## src/rtl/fp_mul_issue.sv

```systemverilog
// Operand-issue stage ahead of the FP32 multiplier: FIFO, classify, bypass specials.
// Latency: bypass/mul_start one cycle after the head pops; mul_start spaced >= ISSUE_GAP cycles.
// Backpressure: in_ready drops when the FIFO is full; the head waits while the multiplier is busy.
module fp_mul_issue #(
    parameter int DEPTH     = 4,
    parameter int ISSUE_GAP = 4,
    parameter int TAG_W     = 4
) (
    input  logic                     clk,
    input  logic                     reset,
    input  logic                     in_valid,
    output logic                     in_ready,
    input  logic [31:0]              in_a,
    input  logic [31:0]              in_b,
    input  logic [TAG_W-1:0]         in_tag,
    output logic [31:0]              mul_a,
    output logic [31:0]              mul_b,
    output logic                     mul_start,
    output logic [TAG_W-1:0]         mul_tag,
    output logic                     bypass_valid,
    output logic [31:0]              bypass_result,
    output logic [TAG_W-1:0]         bypass_tag,
    output logic                     bypass_invalid,
    output logic [5:0]               cls_a,
    output logic [5:0]               cls_b,
    output logic [$clog2(DEPTH):0]   count,
    output logic                     busy
);
    localparam int PW = $clog2(DEPTH);
    localparam int CW = PW + 1;
    localparam int GW = $clog2(ISSUE_GAP) + 1;
    localparam logic [31:0] QNAN = 32'h7FC0_0000;

    typedef enum logic {S_IDLE, S_WAIT} state_t;

    // One-hot: [0] zero, [1] subnormal, [2] normal, [3] inf, [4] qNaN, [5] sNaN
    function automatic logic [5:0] classify(input logic [31:0] x);
        logic [5:0] c;
        c = '0;
        if (x[30:23] == 8'h00) begin
            if (x[22:0] == 23'd0) c[0] = 1'b1;
            else                  c[1] = 1'b1;
        end else if (x[30:23] == 8'hFF) begin
            if (x[22:0] == 23'd0) c[3] = 1'b1;
            else if (x[22])       c[4] = 1'b1;
            else                  c[5] = 1'b1;
        end else begin
            c[2] = 1'b1;
        end
        return c;
    endfunction

    logic [31:0]      mem_a_q   [DEPTH];
    logic [31:0]      mem_b_q   [DEPTH];
    logic [TAG_W-1:0] mem_tag_q [DEPTH];

    logic [PW-1:0]    wr_ptr_q, wr_ptr_d, rd_ptr_q, rd_ptr_d;
    logic [CW-1:0]    count_q, count_d;
    state_t           state_q, state_d;
    logic [GW-1:0]    gap_q, gap_d;
    logic [31:0]      mul_a_q, mul_a_d, mul_b_q, mul_b_d;
    logic [TAG_W-1:0] mul_tag_q, mul_tag_d;
    logic             mul_start_q, mul_start_d;
    logic             byp_vld_q, byp_vld_d;
    logic [31:0]      byp_res_q, byp_res_d;
    logic [TAG_W-1:0] byp_tag_q, byp_tag_d;
    logic             byp_inv_q, byp_inv_d;

    logic             push, pop, head_vld, head_special;
    logic [31:0]      head_a, head_b;
    logic [TAG_W-1:0] head_tag;
    logic             zero_a, zero_b, inf_a, inf_b, nan_a, nan_b, snan_any, sign;
    logic [31:0]      res_c;
    logic             inv_c;

    assign in_ready = reset && (count_q < CW'(DEPTH));
    assign push     = in_valid && in_ready;
    assign head_vld = (count_q != '0);
    assign pop      = (state_q == S_IDLE) && head_vld;

    assign head_a   = mem_a_q[rd_ptr_q];
    assign head_b   = mem_b_q[rd_ptr_q];
    assign head_tag = mem_tag_q[rd_ptr_q];

    assign cls_a = head_vld ? classify(head_a) : 6'd0;
    assign cls_b = head_vld ? classify(head_b) : 6'd0;

    assign zero_a   = cls_a[0];
    assign zero_b   = cls_b[0];
    assign inf_a    = cls_a[3];
    assign inf_b    = cls_b[3];
    assign nan_a    = cls_a[4] | cls_a[5];
    assign nan_b    = cls_b[4] | cls_b[5];
    assign snan_any = cls_a[5] | cls_b[5];
    assign sign     = head_a[31] ^ head_b[31];
    assign head_special = zero_a | zero_b | inf_a | inf_b | nan_a | nan_b;

    // NaN dominates, then inf*zero, then inf, then zero.
    always_comb begin
        res_c = {sign, 31'd0};
        inv_c = 1'b0;
        if (nan_a || nan_b) begin
            res_c = QNAN;
            inv_c = snan_any;
        end else if ((inf_a && zero_b) || (zero_a && inf_b)) begin
            res_c = QNAN;
            inv_c = 1'b1;
        end else if (inf_a || inf_b) begin
            res_c = {sign, 8'hFF, 23'd0};
        end
    end

    always_comb begin
        wr_ptr_d    = wr_ptr_q;
        rd_ptr_d    = rd_ptr_q;
        state_d     = state_q;
        gap_d       = gap_q;
        mul_a_d     = mul_a_q;
        mul_b_d     = mul_b_q;
        mul_tag_d   = mul_tag_q;
        mul_start_d = 1'b0;
        byp_vld_d   = 1'b0;
        byp_res_d   = byp_res_q;
        byp_tag_d   = byp_tag_q;
        byp_inv_d   = byp_inv_q;

        if (push) wr_ptr_d = wr_ptr_q + PW'(1);
        if (pop)  rd_ptr_d = rd_ptr_q + PW'(1);
        count_d = count_q + CW'(push) - CW'(pop);

        case (state_q)
            S_IDLE: begin
                if (pop) begin
                    if (head_special) begin
                        byp_vld_d = 1'b1;
                        byp_res_d = res_c;
                        byp_tag_d = head_tag;
                        byp_inv_d = inv_c;
                    end else begin
                        mul_a_d     = head_a;
                        mul_b_d     = head_b;
                        mul_tag_d   = head_tag;
                        mul_start_d = 1'b1;
                        gap_d       = GW'(ISSUE_GAP - 1);
                        if (ISSUE_GAP > 1) state_d = S_WAIT;
                    end
                end
            end
            S_WAIT: begin
                // Leaving on the cycle the counter reaches zero keeps starts exactly ISSUE_GAP apart.
                gap_d = gap_q - GW'(1);
                if (gap_q <= GW'(1)) state_d = S_IDLE;
            end
            default: state_d = S_IDLE;
        endcase
    end

    always_ff @(posedge clk) begin
        if (push) begin
            mem_a_q[wr_ptr_q]   <= in_a;
            mem_b_q[wr_ptr_q]   <= in_b;
            mem_tag_q[wr_ptr_q] <= in_tag;
        end
    end

    always_ff @(posedge clk or negedge reset) begin
        if (!reset) begin
            wr_ptr_q    <= '0;
            rd_ptr_q    <= '0;
            count_q     <= '0;
            state_q     <= S_IDLE;
            gap_q       <= '0;
            mul_a_q     <= '0;
            mul_b_q     <= '0;
            mul_tag_q   <= '0;
            mul_start_q <= 1'b0;
            byp_vld_q   <= 1'b0;
            byp_res_q   <= '0;
            byp_tag_q   <= '0;
            byp_inv_q   <= 1'b0;
        end else begin
            wr_ptr_q    <= wr_ptr_d;
            rd_ptr_q    <= rd_ptr_d;
            count_q     <= count_d;
            state_q     <= state_d;
            gap_q       <= gap_d;
            mul_a_q     <= mul_a_d;
            mul_b_q     <= mul_b_d;
            mul_tag_q   <= mul_tag_d;
            mul_start_q <= mul_start_d;
            byp_vld_q   <= byp_vld_d;
            byp_res_q   <= byp_res_d;
            byp_tag_q   <= byp_tag_d;
            byp_inv_q   <= byp_inv_d;
        end
    end

    assign mul_a          = mul_a_q;
    assign mul_b          = mul_b_q;
    assign mul_tag        = mul_tag_q;
    assign mul_start      = mul_start_q;
    assign bypass_valid   = byp_vld_q;
    assign bypass_result  = byp_res_q;
    assign bypass_tag     = byp_tag_q;
    assign bypass_invalid = byp_inv_q;
    assign count          = count_q;
    assign busy           = (state_q != S_IDLE) || (count_q != '0);

endmodule

```

## config.mk

```make
export PLATFORM = ihp-sg13g2
export DESIGN_NAME = fp_mul_issue
export DESIGN_NICKNAME = d
export VERILOG_FILES = /design/src/rtl/fp_mul_issue.sv
export SDC_FILE = /design/constraint.sdc
export NUM_CORES = 1
export LEC_CHECK = 0
export BUFFER_PORTS_ARGS = -buffer_cell sg13g2_buf_1
export CORE_MARGIN = 24
export CORE_UTILIZATION = 48
export DETAILED_ROUTE_END_ITERATION = 16
export PLACE_DENSITY = 0.7
export SLEW_MARGIN = 20
export SYNTH_ARGS = -nofsm -noshare
export SYNTH_HDL_FRONTEND = slang
export SYNTH_SLANG_ARGS = --single-unit
export TNS_END_PERCENT = 1
```

## constraint.sdc

```tcl
create_clock -name clk -period 2.1 [get_ports clk]
set_input_delay 0.315 -clock clk [delete_from_list [all_inputs] [get_ports clk]]
set_output_delay 0.315 -clock clk [all_outputs]
set_load 0.05 [all_outputs]
```

Word-level counts from Yosys, hierarchy flattened
Memory sizes are Yosys's and may differ from the RTL's. Index checks and enable logic that the tools add are counted.

Add/sub/neg operators: 5. Bitwise logic cells: 11. Reductions and logical operators: 17. Mux-type cells: 38. Magnitude comparators: 2. Equality and inequality tests: 4.

Operator list (count): 32-bit two-way mux (2); 23-bit logical NOT (2); 31-bit two-way mux (1); 1-bit two-way mux (21); 8-bit == test (second input constant) (2); 8-bit logical NOT (2); 3-bit two-way mux (4); 6-bit two-way mux (2); 2-bit two-way mux (4); 4-bit two-way mux (2); 1-bit OR (8); 3-bit case mux with 2 select lines (1); 3-bit AND reduction (2); 1-bit logical AND (5); 2-bit by 1-bit adder with 2-bit output (second input constant) (2); 1-bit logical OR (4); 2-bit inequality test (second input constant) (2); 3-bit by 1-bit adder with 3-bit output (1); 3-bit by 1-bit less-or-equal comparator with 1-bit output (second input constant) (1); 3-bit less-than comparator (second input constant) (1); 3-bit nonzero test (1); 3-bit by 1-bit subtractor with 3-bit output (1); 3-bit by 1-bit subtractor with 3-bit output (second input constant) (1); 1-bit NOT (2); other kinds (3) (3).

Output and inout port bits: 124. Bits in writable memories: 272. Register bits: 118. Memories kept: 3.

Memory list: mem_a_q (depth 4, width 32, rd ports 1, clocked after memory_dff 0, write ports 1, line 53) `logic [31:0] mem_a_q [DEPTH];`; mem_b_q (depth 4, width 32, rd ports 1, clocked after memory_dff 0, write ports 1, line 54) `logic [31:0] mem_b_q [DEPTH];`; mem_tag_q (depth 4, width 4, rd ports 1, clocked after memory_dff 0, write ports 1, line 55) `logic [TAG_W-1:0] mem_tag_q [DEPTH];`.

Logic depth before layout (Yosys ltp)
Gate-level depths: netlist of run 1. An unclocked memory read counts as a cell.

Word-level depth: 14. Mapped depth: 12. Mapped depth without buffers: 7.

Worst setup path after synthesis of run 1
Ideal clock, no wire load.

Path type: flip-flop to flip-flop. From: register rd_ptr_q[0]. To: register mul_a_q[0], in the netlist mul_a[0]. Required time: 1977 ps. Path slack: 53 ps. Stages on the path, launching flop included: 13. Arrival time: 1923 ps. Period minus slack after synthesis: 2047 ps. Path through: dfrbpq_1 buf_16 buf_8 buf_4 mux4_1 nor4_1 nand2_1 nor3_2 nor3_2 nand2_2 buf_16 buf_16 mux2_1.

Word-level cells in the longest chain between the ends: 12. Elaborated cells between the ends (all ways): 33. Those cells by class: eq/ne: 2; mux: 16; bitwise: 8; reduce/logical: 5; memory: 2.

RTL lines: start: declaration (line 57) `logic [PW-1:0] wr_ptr_q, wr_ptr_d, rd_ptr_q, rd_ptr_d;`; start signal: assignment (line 183) `rd_ptr_q <= rd_ptr_d;`; memory read 4 x 32 bit (*); 23-bit logical NOT (line 41) `if (x[22:0] == 23'd0) c[0] = 1'b1;`; 1-bit two-way mux (line 41); 2-bit two-way mux (*) (line 40) `if (x[30:23] == 8'h00) begin`; 6-bit two-way mux (*) (line 85) `assign cls_a = head_vld ? classify(head_a) : 6'd0;`; named net cls_a[0] (line 24) `output logic [5:0] cls_a,`; 1-bit OR (*) (5 in a row) (line 96) `assign head_special = zero_a | zero_b | inf_a | inf_b | nan_a | nan_b;`; 1-bit NOT (no source line) (*); 3-bit AND reduction (no source line) (*); end signal: assignment (line 187) `mul_a_q <= mul_a_d;`; end: declaration (line 61) `logic [31:0] mul_a_q, mul_a_d, mul_b_q, mul_b_d;`.

The timed path passes the listed nets; every way through them passes the cells marked *. A chain may end at the register's enable or synchronous reset.

Final worst setup path of run 1
From: register rd_ptr_q[0]. To: output cls_a[3].

Word-level cells in the longest chain between the ends: 6. Elaborated cells between the ends (all ways): 8. Those cells by class: eq/ne: 1; mux: 4; reduce/logical: 2; memory: 1.

RTL lines: memory read 4 x 32 bit (*); 23-bit logical NOT (line 44) `if (x[22:0] == 23'd0) c[3] = 1'b1;`; 1-bit two-way mux (line 44); 3-bit two-way mux (line 43) `end else if (x[30:23] == 8'hFF) begin`; 4-bit two-way mux (*) (line 40); 6-bit two-way mux (*) (line 85); end: declaration (line 24).

Every way passes the cells marked *; elsewhere a longest branch is shown, timed or not.

==> results.md, run 1 <==
* Finish-stage setup viols at 13
* Grt ovf at 0
* Metal3 wire len at 24.3 mm
* Die ar. at ~86,000 sq um
* CP Class: reg -> out
* Slew Viols, Final at 0
* Max Cap Violations at 0
* Crit-path max FO at 5
* Slew of the pin with the lowest slew margin at roughly 0.34 ns
* Metal2 wire length at between 20 and 30 mm
* Crit-path most repeated cell: buf_8
* Worst Hold Class: in -> reg
* Hpwl dp at ~42 mm
* Cell Chain, Critical Path: buf_8 > buf_4 > mux4_1 > nor4_2 > nand4_1 > buf_2 > buf_1 > nor2_2 > and2_2 > buf_8
* # fillers at 2,763
* Synth cell count leaders: dfrbpq_1, mux2_1, mux4_1
* Max stage delay on crit path at approximately 0.27 ns
* Nature of the critical path endpoint: output port
* First-pass GRT wire length at between 80 and 90 mm
* Fraction of layout cells with a size suffix above 1 at between 10% and 20%
* Hold slack final at 0.227 ns
* Area leader, netlist: dfrbpq_1
* Worst-path clk slew at around 0.030 ns
* Nets at about 1,700
* Largest net degree at the start of global routing at 9
* Setup TNS at -0.441 ns
* Total power at roughly 28 mW
* CTS Root Cell: buf_8
* CP bufs+invs at 5
* Avg Inst Size Synth at 29.4 sq um
* Setup crit start kind: flip-flop
* Status: finished with violations
* Initial antenna violation count at 0
* Number of H-tree levels at 3
* Mapped Area at roughly 29,000 sq um
* Final Hold Fails at 0
* Vias in the first global route at 10,249
* Core area at 59,200 sq um
* Chip width at between 200 and 300 um
* Average wire per standard cell at approximately 34 um
* Top-Level Pins at approximately 200
* TritonCTS clock tree: built
* Die height at between 200 and 300 um
* Number of sinks on the clock net at about 360
* Failing checks: negative setup slack
* Final instance area at 35,800 sq um
* Worst vdd ir at 7.50 mV
* Clk Latency, worst-skew pair at around 0.32 ns
* Fin util at 60.5%
* DR iter-0 viols at between 200 and 300
* RSZ-0062 raised after global routing: yes
* Most frequent cell after synthesis: dfrbpq_1
* Pre-CTS WS at -0.160 ns
* Cell family with most CP delay: buffers and inverters
* WL final at ~54 mm
* N_diodes at 0
* # DRC at 0
* Final worst path period share at 104%
* Via count at 9,143
* CTS Hold Bufs at 0
* Initial Util at about half
* Antenna-violating nets left at 0
* GPL Wtd Cong at between 0.5 and 0.6
* Ys Warns at 1
* Synth area leaders: dfrbpq_1, mux2_1, mux4_1
* Top cell type's share of synthesized area at between 60% and 70%
* Non-filler cells, final at 1,596
* Tmin final at about 2.2 ns
* Clk_skew at ~0.010 ns
* Worst relative slew slack at roughly 86%
* Tap Count at 0
* Vias per cell at roughly 5.7
* Wire length on Metal4 at approximately 660 um
* Main synth FF type: dfrbpq_1
* Area after DPL at 32,700 sq um
* LEAKAGE at ~1700 nW
* Crit path DAT at 1.87 ns
* Worst path slowest cell: mux4_1
* Total CTS buffers at 55
* Clock buffer depth at 3
* Yosys cell types at 30
* Row cnt at 64
* DRT Pass-1 Iters at 4
* PwrDens at around 790 nW/um^2
* IO Port Bufs at 172
* Placed cell count at 1,496
* Fmax at 0.457 GHz
* Required @ worst endpoint at approximately 1.8 ns
* Overall Global Routing Usage at under 10%
* Setup WS post-layout at -0.0886 ns
* #FFs+latches synth at between 300 and 400
* Seq/Total Area, Yosys at between 60% and 70%
* Mapped Cells at between 900 and 1,000
* Synth-to-Final Area Change at 24.3%
* Max-fanout violation count at 0
==> worst paths after layout <==
check | startpoint | endpoint | slack [ns] | cells after the start
min | in_b[13] | mem_b_q[1][13] | 0.23 | 2
max | rd_ptr_q[0] | cls_a[3] | -0.09 | 10
min reg2reg | bypass_result[30] | bypass_result[30] | 0.30 | 2
min in group asynchronous | reset | mul_b[17] | 0.38 | 2
max in group asynchronous | reset | bypass_tag[1] | 0.67 | 6
max reg2reg | rd_ptr_q[0] | mul_a[17] | -0.01 | 14
==> placed cells by master (no fill, tap or decap), types with 4 or more instances in the layout <==
cell type and instances:
buf_4 12, nand2b_1 4, buf_2 26, and2_2 6, nand2_1 5, nor4_2 10, nor4_1 4, mux4_1 68
a21oi_1 7, nand4_1 6, tielo 22, mux2_1 347, nor3_2 6, inv_1 6, dfrbpq_1 359, buf_8 44
buf_16 53, xor2_1 4, and2_1 5, buf_1 279, or2_1 4, nor2_2 6, xnor2_1 4, nor2_1 8
tiehi 272, o21ai_1 10
==> metal layers <==
metal,part of all wire (%),track usage (%),vias up
Metal1,-,-,4884
Metal2,54,20.1,4199
Metal3,45,13.3,60
Metal4,1.2,0,0
Metal5,0,0,-
==> sequential cells by signal, indices dropped and copies added (netlist names), 2 cells and up <==
signal         count
rd_ptr_q           2
mul_a             32
mul_b             32
bypass_result      3
mul_tag            4
mem_tag_q         16
bypass_tag         4
mem_a_q          128
count              3
mem_b_q          128
gap_q              3
wr_ptr_q           2
==> where the power goes <==
part	total, mW	internal (mW)	switching (mW)
Sequential	14.3	13.3	0.988
Clock	5.62	3.69	1.93
Combinational	8.44	4.70	3.74
==> logic make-up (layout without fill, tap and decap cells) <==
family                 Yosys count  count (layout)  share of synthesized area [%]
multiplexers                   415             415                           30.8
buffers and inverters           96             420                           4.17
flip-flops                     361             361                           61.3
AND/OR/NAND/NOR                 80              80                           2.63
AO/OA/AOI/OAI                   18              18                          0.579
XOR/XNOR                         8               8                          0.403
other                            2             294                         0.0503
==> layout make-up <==
cell class	instances	area [sq um]	share of cell area [%]
Clock inverter	1	5.44	0.0152
Multi-Input combinational cell	521	10100	28.2
Inverter	5	27.2	0.0760
Sequential cell	361	17700	49.4
Timing Repair Buffer	356	3440	9.61
Tie cell	294	2130	5.95
Clock buffer	58	2430	6.80
==> timing repair <==
action                     4_1_cts  5_1_grt
resized for setup               58        7
setup buffers                   38        3
pin swaps                       20        4
setup endpoints to repair       89       89
Power figures use the tool's default switching activity.
==> run 2, diff against run 1 <==
Settings changed: CORE_MARGIN 24 to unset, SKIP_CTS_REPAIR_TIMING set to 1.
==> run 2 against run 1 <==
- the run still ends with negative setup slack unresolved
- design area is 0.58% higher
- largest cell class unchanged
- sequential power hardly changed
- worst setup slack better by 0.0081 ns
- critical path type unchanged
- critical endpoint is now cls_b[5]
- register-to-register slack better by 0.06 ns
- hold slack lost 0.0014 ns
- clock skew shrank 0.0025 ns
- highest routed layer unchanged
==> results.md, run 2 (synthesis gave the netlist of run 1 again) <==
* Metal2 wire length at 29.6 mm (was 29.1 mm)
* Via count at 9,077 (was 9,143)
* Grt ovf at 0 (unchanged)
* Worst path slowest cell: mux4_1 (unchanged)
* Area after DPL at 32,900 sq um (was 32,700 sq um)
* Internal power at 21.8 mW (was 21.7 mW)
* Fmax at 0.459 GHz (was 0.457 GHz)
* Clk Latency, worst-skew pair at 0.32 ns (about the same)
* Clk_skew at 0.00796 ns (was 0.0104 ns)
* Tmin final at 2.18 ns (was 2.19 ns)
* Nets at 1,659 (was 1,665)
* Final instance area at 36,000 sq um (was 35,800 sq um)
* Clock power share at 19.8% (about the same)
* Most frequent cells in the layout: dfrbpq_1, mux2_1, tiehi (was dfrbpq_1, mux2_1, buf_1)
* Finish-stage setup viols at 10 (was 13)
* Die height at 280 um (was 293 um)
* WL final at 53.3 mm (was 54.0 mm)
* TritonCTS clock tree: built (unchanged)
* Top Registers: mem_a_q x128, mem_b_q x128 (unchanged)
* N_diodes at 0 (unchanged)
* Final worst path period share at 104% (about the same)
* Worst-path clk slew at 0.03 ns (about the same)
* Synth-to-Final Area Change at 25.0% (was 24.3%)
* Seq pwr share at 50.1% (was 50.3%)
* Pre-CTS WS at -0.0842 ns (was -0.160 ns)
* Hpwl dp at 41.2 mm (was 42.1 mm)
* GPL Wtd Cong at 0.517 (was 0.539)
* CP Class: reg -> out (unchanged)
* Core area at 59,200 sq um (unchanged)
* Max-fanout violation count at 0 (unchanged)
* Sw Ratio at 23.4% (was 23.5%)
* Slew of the pin with the lowest slew margin at 0.570 ns (was 0.342 ns)
* DR iter-0 viols at 349 (was 274)
* Status: finished with violations (unchanged)
* Cell Chain, Critical Path: buf_16 > buf_8 > mux4_1 > nor4_1 > nand4_1 > buf_2 > buf_2 > or2_1 > and2_2 > buf_8 (was buf_8 > buf_4 > mux4_1 > nor4_2 > nand4_1 > buf_2 > buf_1 > nor2_2 > and2_2 > buf_8)
* Number of sinks on the clock net at 361 (unchanged)
* Row cnt at 64 (unchanged)
* RSZ-0062 raised after global routing: yes (unchanged)
* Setup WS post-layout at -0.0805 ns (was -0.0886 ns)
* Setup crit start kind: flip-flop (unchanged)
* Commonest non-fill, non-tap cell in the layout: dfrbpq_1 (unchanged)
* P_sw at 6.69 mW (was 6.66 mW)
* Max stage delay on crit path at 0.27 ns (about the same)
* Worst Hold Class: in -> reg (unchanged)
* Worst vdd ir at 9.70 mV (was 7.50 mV)
* Clock buffer depth at 3 (unchanged)
* Required @ worst endpoint at 1.78 ns (about the same)
* # fillers at 2,724 (was 2,763)
* Final Hold Fails at 0 (unchanged)
* Tap Count at 0 (unchanged)
* Max Cap Violations at 0 (unchanged)
* Top-Level Pins at 195 (unchanged)
* Comb pwr share at 30.2% (was 29.8%)
* Crit path DAT at 1.87 ns (about the same)
* Metal3 wire len at 23.4 mm (was 24.3 mm)
* First-pass GRT wire length at 78.0 mm (was 80.0 mm)
* Chip width at 280 um (was 293 um)
* Antenna-violating nets left at 0 (unchanged)
* Average wire per standard cell at 33.5 um (was 33.9 um)
* # DRC at 0 (unchanged)
* IO Port Bufs at 172 (unchanged)
* CTS Root Cell: buf_8 (unchanged)
* Max Used Layer: Metal4 (unchanged)
* Worst relative slew slack at 77.3% (was 86.4%)
* Slew Viols, Final at 0 (unchanged)
* Failing checks: negative setup slack (unchanged)
* Overall Global Routing Usage at 8.68% (was 8.19%)
* Fraction of layout cells with a size suffix above 1 at 11.6% (was 10.6%)
* LEAKAGE at 1730 nW (about the same)
* Vias per cell at 5.71 (was 5.73)
* Number of H-tree levels at 3 (unchanged)
* Initial antenna violation count at 0 (unchanged)
* Largest net degree at the start of global routing at 9 (unchanged)
* Die ar. at 78,400 sq um (was 85,900 sq um)
* Nature of the critical path endpoint: output port (unchanged)
* Wire length on Metal4 at 323 um (was 657 um)
* Crit-path max FO at 8 (was 5)
* Vias in the first global route at 10,081 (was 10,249)
* DRT Pass-1 Iters at 4 (unchanged)
* Total CTS buffers at 55 (unchanged)
* Initial Util at 48.7% (unchanged)
* PwrDens at 792 nW/um^2 (was 790 nW/um^2)
==> run 2: power groups by stage <==
| stage | Clock (mW) | Sequential (mW) | Combinational, mW |
|---|---|---|---|
| after global routing | 5.91 | 14.5 | 9.16 |
| final | 5.64 | 14.3 | 8.60 |
| after CTS | 5.67 | 14.3 | 8.06 |
| after global placement | 0 | 14.3 | 7.93 |
| after floorplan | 0 | 14.7 | 5.34 |
| after detailed placement | 0 | 14.4 | 8.02 |
==> run 2: area by class of cell <==
class                      instances  area (sq um)  area share (%)
tie                              294          2130            5.92
inverter                           5          27.2          0.0755
clock buffer                      58          2430            6.76
multi-input combinational        521         10100            28.1
timing repair buffer             350          3620            10.0
clock inverter                     1          5.44          0.0151
sequential                       361         17700            49.1
==> run 2: worst paths after layout <==
check	from	to	slack [ns]	cells past startpoint
min in group asynchronous	reset	mul_b[14]	0.38	2
max in group asynchronous	reset	mul_a[14]	0.66	6
worst min-delay path	in_b[13]	mem_b_q[2][13]	0.23	2
worst min register to register	wr_ptr_q[0]	wr_ptr_q[0]	0.31	1
worst max register to register	rd_ptr_q[0]	mul_b[31]	0.05	14
worst max-delay path	rd_ptr_q[0]	cls_b[5]	-0.08	10
==> run 2: layer usage <==
metal / vias up / GRT usage, %
Metal5: - / 0
Metal2: 4150 / 21.4
Metal1: 4859 / -
Metal3: 68 / 14.0
Metal4: 0 / 0
==> run 2: metrics by stage <==
| step | hold slack [ns] | std cells | utilization [%] | power [mW] | setup TNS [ns] |
|---|---|---|---|---|---|
| 6_report | 0.226 | 1590 | 60.9 | 28.5 | -0.380 |
| 5_1_grt | 0.192 | 1590 | 60.9 | 29.6 | -4.72 |
| 3_3_place_gp | 0.295 | 1498 | 55.5 | 22.2 | -1.34 |
| 3_5_place_dp | 0.298 | 1498 | 55.5 | 22.4 | -3.60 |
| 2_1_floorplan | 0.277 | 1272 | - | 20.1 | 0 |
| 4_1_cts | 0.191 | 1557 | 59.6 | 28.0 | -7.38 |
==> run 2: critical path: cells and delay by family (launching register included) <==
family	cells	cell delay, ns
muxes	1	0.27
and+or+nand+nor	4	0.53
buffers and inverters	5	0.52
DFF	1	0.23
==> run 3, diff against run 2 <==
Settings changed: ABC_AREA set to 1, PLACE_DENSITY 0.7 to 0.69.
==> run 3 against run 2 <==
- critical path depth grew 4
- the run now ends clean
- clock skew increased by 0.0014 ns
- largest cell class unchanged
- largest power group unchanged
- fmax increased by 4.0%
- die area is 7.1% higher
- sequential share of layout area down 3.3 points
- sequential power grew 6%
- hold slack lost 0.038 ns
- first-iteration DRC count is 130% higher
- clock power up 0.7%
==> results.md, run 3 <==
* Status: complete, no violations (was finished with violations)
* Final Hold Fails at 0 (unchanged)
* Max Cap Violations at 0 (unchanged)
* Overall Global Routing Usage at 9.55% (was 8.68%)
* First-pass GRT wire length at 96.6 mm (was 78.0 mm)
* Ys Warns at 1 (unchanged)
* PwrDens at 803 nW/um^2 (was 792 nW/um^2)
* Worst relative slew slack at 80.8% (was 77.3%)
* Area leader, netlist: dfrbpq_1 (unchanged)
* IO Port Bufs at 172 (unchanged)
* LEAKAGE at 1840 nW (was 1730 nW)
* Antenna-violating nets left at 0 (unchanged)
* Final worst path period share at 99.8% (was 104%)
* Clk_skew at 0.00934 ns (was 0.00796 ns)
* Vias per cell at 5.41 (was 5.71)
* Die height at 290 um (was 280 um)
* RSZ-0062 raised after global routing: yes (unchanged)
* Worst vdd ir at 35.1 mV (was 9.70 mV)
* DR iter-0 viols at 818 (was 349)
* Initial Util at 48.4% (was 48.7%)
* Fin util at 60.0% (was 60.9%)
* CP Class: reg -> out (unchanged)
* Average wire per standard cell at 23.9 um (was 33.5 um)
* Commonest non-fill, non-tap cell in the layout: nand2_1 (was dfrbpq_1)
* Total CTS buffers at 55 (unchanged)
* Clock buffer depth at 3 (unchanged)
* N_diodes at 0 (unchanged)
* Nature of the critical path endpoint: output port (unchanged)
* Worst-path clk slew at 0.03 ns (about the same)
* Seq/Total Area, Yosys at 56.7% (was 61.3%)
* DRT Pass-1 Iters at 4 (unchanged)
* CTS Root Cell: buf_8 (unchanged)
* GPL Wtd Cong at 0.503 (was 0.517)
* R2R cell count at 21 (was 14)
* Core area at 64,400 sq um (was 59,200 sq um)
* Required @ worst endpoint at 1.78 ns (about the same)
* Fmax at 0.477 GHz (was 0.459 GHz)
* Most frequent cells in the layout: nand2_1, dfrbpq_1, buf_1 (was dfrbpq_1, mux2_1, tiehi)
* #FFs+latches synth at 361 (unchanged)
* Non-filler cells, final at 2,614 (was 1,590)
* Synth cell count leaders: nand2_1, dfrbpq_1, o21ai_1 (was dfrbpq_1, mux2_1, mux4_1)
* Yosys cell types at 33 (was 30)
* Die ar. at 84,000 sq um (was 78,400 sq um)
* R2R Path End: mul_tag[1] (was mul_b[31])
* Min-Delay Path Depth at 3 (was 2)
* Max-fanout violation count at 0 (unchanged)
* TritonCTS clock tree: built (unchanged)
* Main synth FF type: dfrbpq_1 (unchanged)
* Setup crit start kind: flip-flop (unchanged)
* Hpwl dp at 49.1 mm (was 41.2 mm)
* # DRC at 0 (unchanged)
* Fraction of layout cells with a size suffix above 1 at 12.0% (was 11.6%)
* Hold slack final at 0.188 ns (was 0.226 ns)
* Row cnt at 67 (was 64)
* Nets at 2,683 (was 1,659)
* Top-Level Pins at 195 (unchanged)
* Crit path DAT at 1.78 ns (was 1.87 ns)
* Top Registers: mem_a_q x128, mem_b_q x128 (unchanged)
* Chip width at 290 um (was 280 um)
* Worst Hold Class: in -> reg (unchanged)
* Finish-stage setup viols at 0 (was 10)
* Mapped Area at 31,200 sq um (was 28,800 sq um)
* Synth-to-Final Area Change at 24.1% (was 25.0%)
* Most frequent cell after synthesis: nand2_1 (was dfrbpq_1)
* WL final at 62.6 mm (was 53.3 mm)
* Clk Latency, worst-skew pair at 0.33 ns (was 0.32 ns)
* Crit-path max FO at 8 (unchanged)
* Tmin final at 2.10 ns (was 2.18 ns)
* Grt ovf at 0 (unchanged)
* Mapped Cells at 1,937 (was 980)
* Largest net degree at the start of global routing at 9 (unchanged)
* Area after DPL at 35,600 sq um (was 32,900 sq um)
* Initial antenna violation count at 0 (unchanged)
* Tap Count at 0 (unchanged)
* Avg Inst Size Synth at 16.1 sq um (was 29.4 sq um)
* Setup WS post-layout at 0.00372 ns (was -0.0805 ns)
* Hold Crit Endpoint: mem_a_q[2][31] (was mem_b_q[2][13])
* Vias in the first global route at 14,383 (was 10,081)
* Pre-CTS WS at -0.157 ns (was -0.0842 ns)
* Number of H-tree levels at 3 (unchanged)
* Final instance area at 38,700 sq um (was 36,000 sq um)
* Top cell type's share of synthesized area at 56.7% (was 61.3%)
* Placed cell count at 2,543 (was 1,498)
* Worst hold start: in_a[31] (was in_b[13])
* Register-to-register setup slack at 0.01 ns (was 0.05 ns)
* Slew Viols, Final at 0 (unchanged)
* Synth area leaders: dfrbpq_1, nand2_1, o21ai_1 (was dfrbpq_1, mux2_1, mux4_1)
* Slew of the pin with the lowest slew margin at 0.481 ns (was 0.570 ns)
* # fillers at 3,442 (was 2,724)
* Via count at 14,135 (was 9,077)
* Worst reg2reg path startpoint: rd_ptr_q[0] (unchanged)
* Number of sinks on the clock net at 361 (unchanged)
## run 3: cells by family (layout without fill, tap and decap cells)
logic type / Yosys count / in the layout / share of synthesized area [%]
AND/OR/NAND/NOR: 896 / 896 / 22.1
AO/OA/AOI/OAI: 402 / 402 / 12.3
flip-flops: 361 / 361 / 56.7
buffers and inverters: 267 / 652 / 8.44
XOR/XNOR: 9 / 9 / 0.419
other: 2 / 294 / 0.0466
## run 3: worst max-delay path by stage
stage / slack, ns / to / depth (start not counted) / from
2_1_floorplan: 0.06 / mul_a[7] / 20 / rd_ptr_q[0]
3_3_place_gp: -0.06 / mul_a[25] / 20 / rd_ptr_q[0]
3_5_place_dp: -0.16 / mul_b[20] / 19 / rd_ptr_q[0]
4_1_cts: -0.28 / cls_b[0] / 12 / rd_ptr_q[1]
5_1_grt: -0.20 / cls_b[3] / 16 / rd_ptr_q[0]
6_report: 0.004 / cls_a[3] / 14 / rd_ptr_q[0]
## run 3: per-layer routing
layer	GRT usage, %	vias to the layer above	routed length (um)
Metal1	-	7566	-
Metal2	23.1	6376	33500
Metal3	15.7	193	28000
Metal4	0.0918	0	1100
Metal5	0	-	0
## run 3: critical path, cell delays in order, from the launching register on
cell	delay, ns
dfrbpq_2	0.19
buf_8	0.10
inv_16	0.04
buf_8	0.08
buf_2	0.11
nand2_1	0.04
nand3_1	0.10
nand2_2	0.07
nand2_2	0.07
nor2_1	0.08
nand2_2	0.07
nor2_2	0.14
nand3_1	0.14
inv_2	0.10
buf_8	0.11
## run 3: final cells by class
cell class	count	area (sq um)	share of cell area (%)
sequential	361	17700	45.7
multi-input combinational	1307	11000	28.5
timing repair buffer	478	4720	12.2
clock buffer	58	2430	6.29
tie	294	2130	5.52
inverter	115	677	1.75
clock inverter	1	5.44	0.0141
## run 3: through the flow
step                total power, mW  TNS [ns]
finish                         31.1         0
global route                   32.7     -9.04
CTS                            30.6     -8.77
detailed placement             24.9     -5.26
global placement               24.6     -1.09
floorplan                      22.0         0
## run 3: where the power goes
group | internal (mW) | total (mW) | switching, mW
combinational | 3.92 | 10.3 | 6.36
sequential | 13.9 | 15.1 | 1.17
clock | 3.69 | 5.68 | 1.99
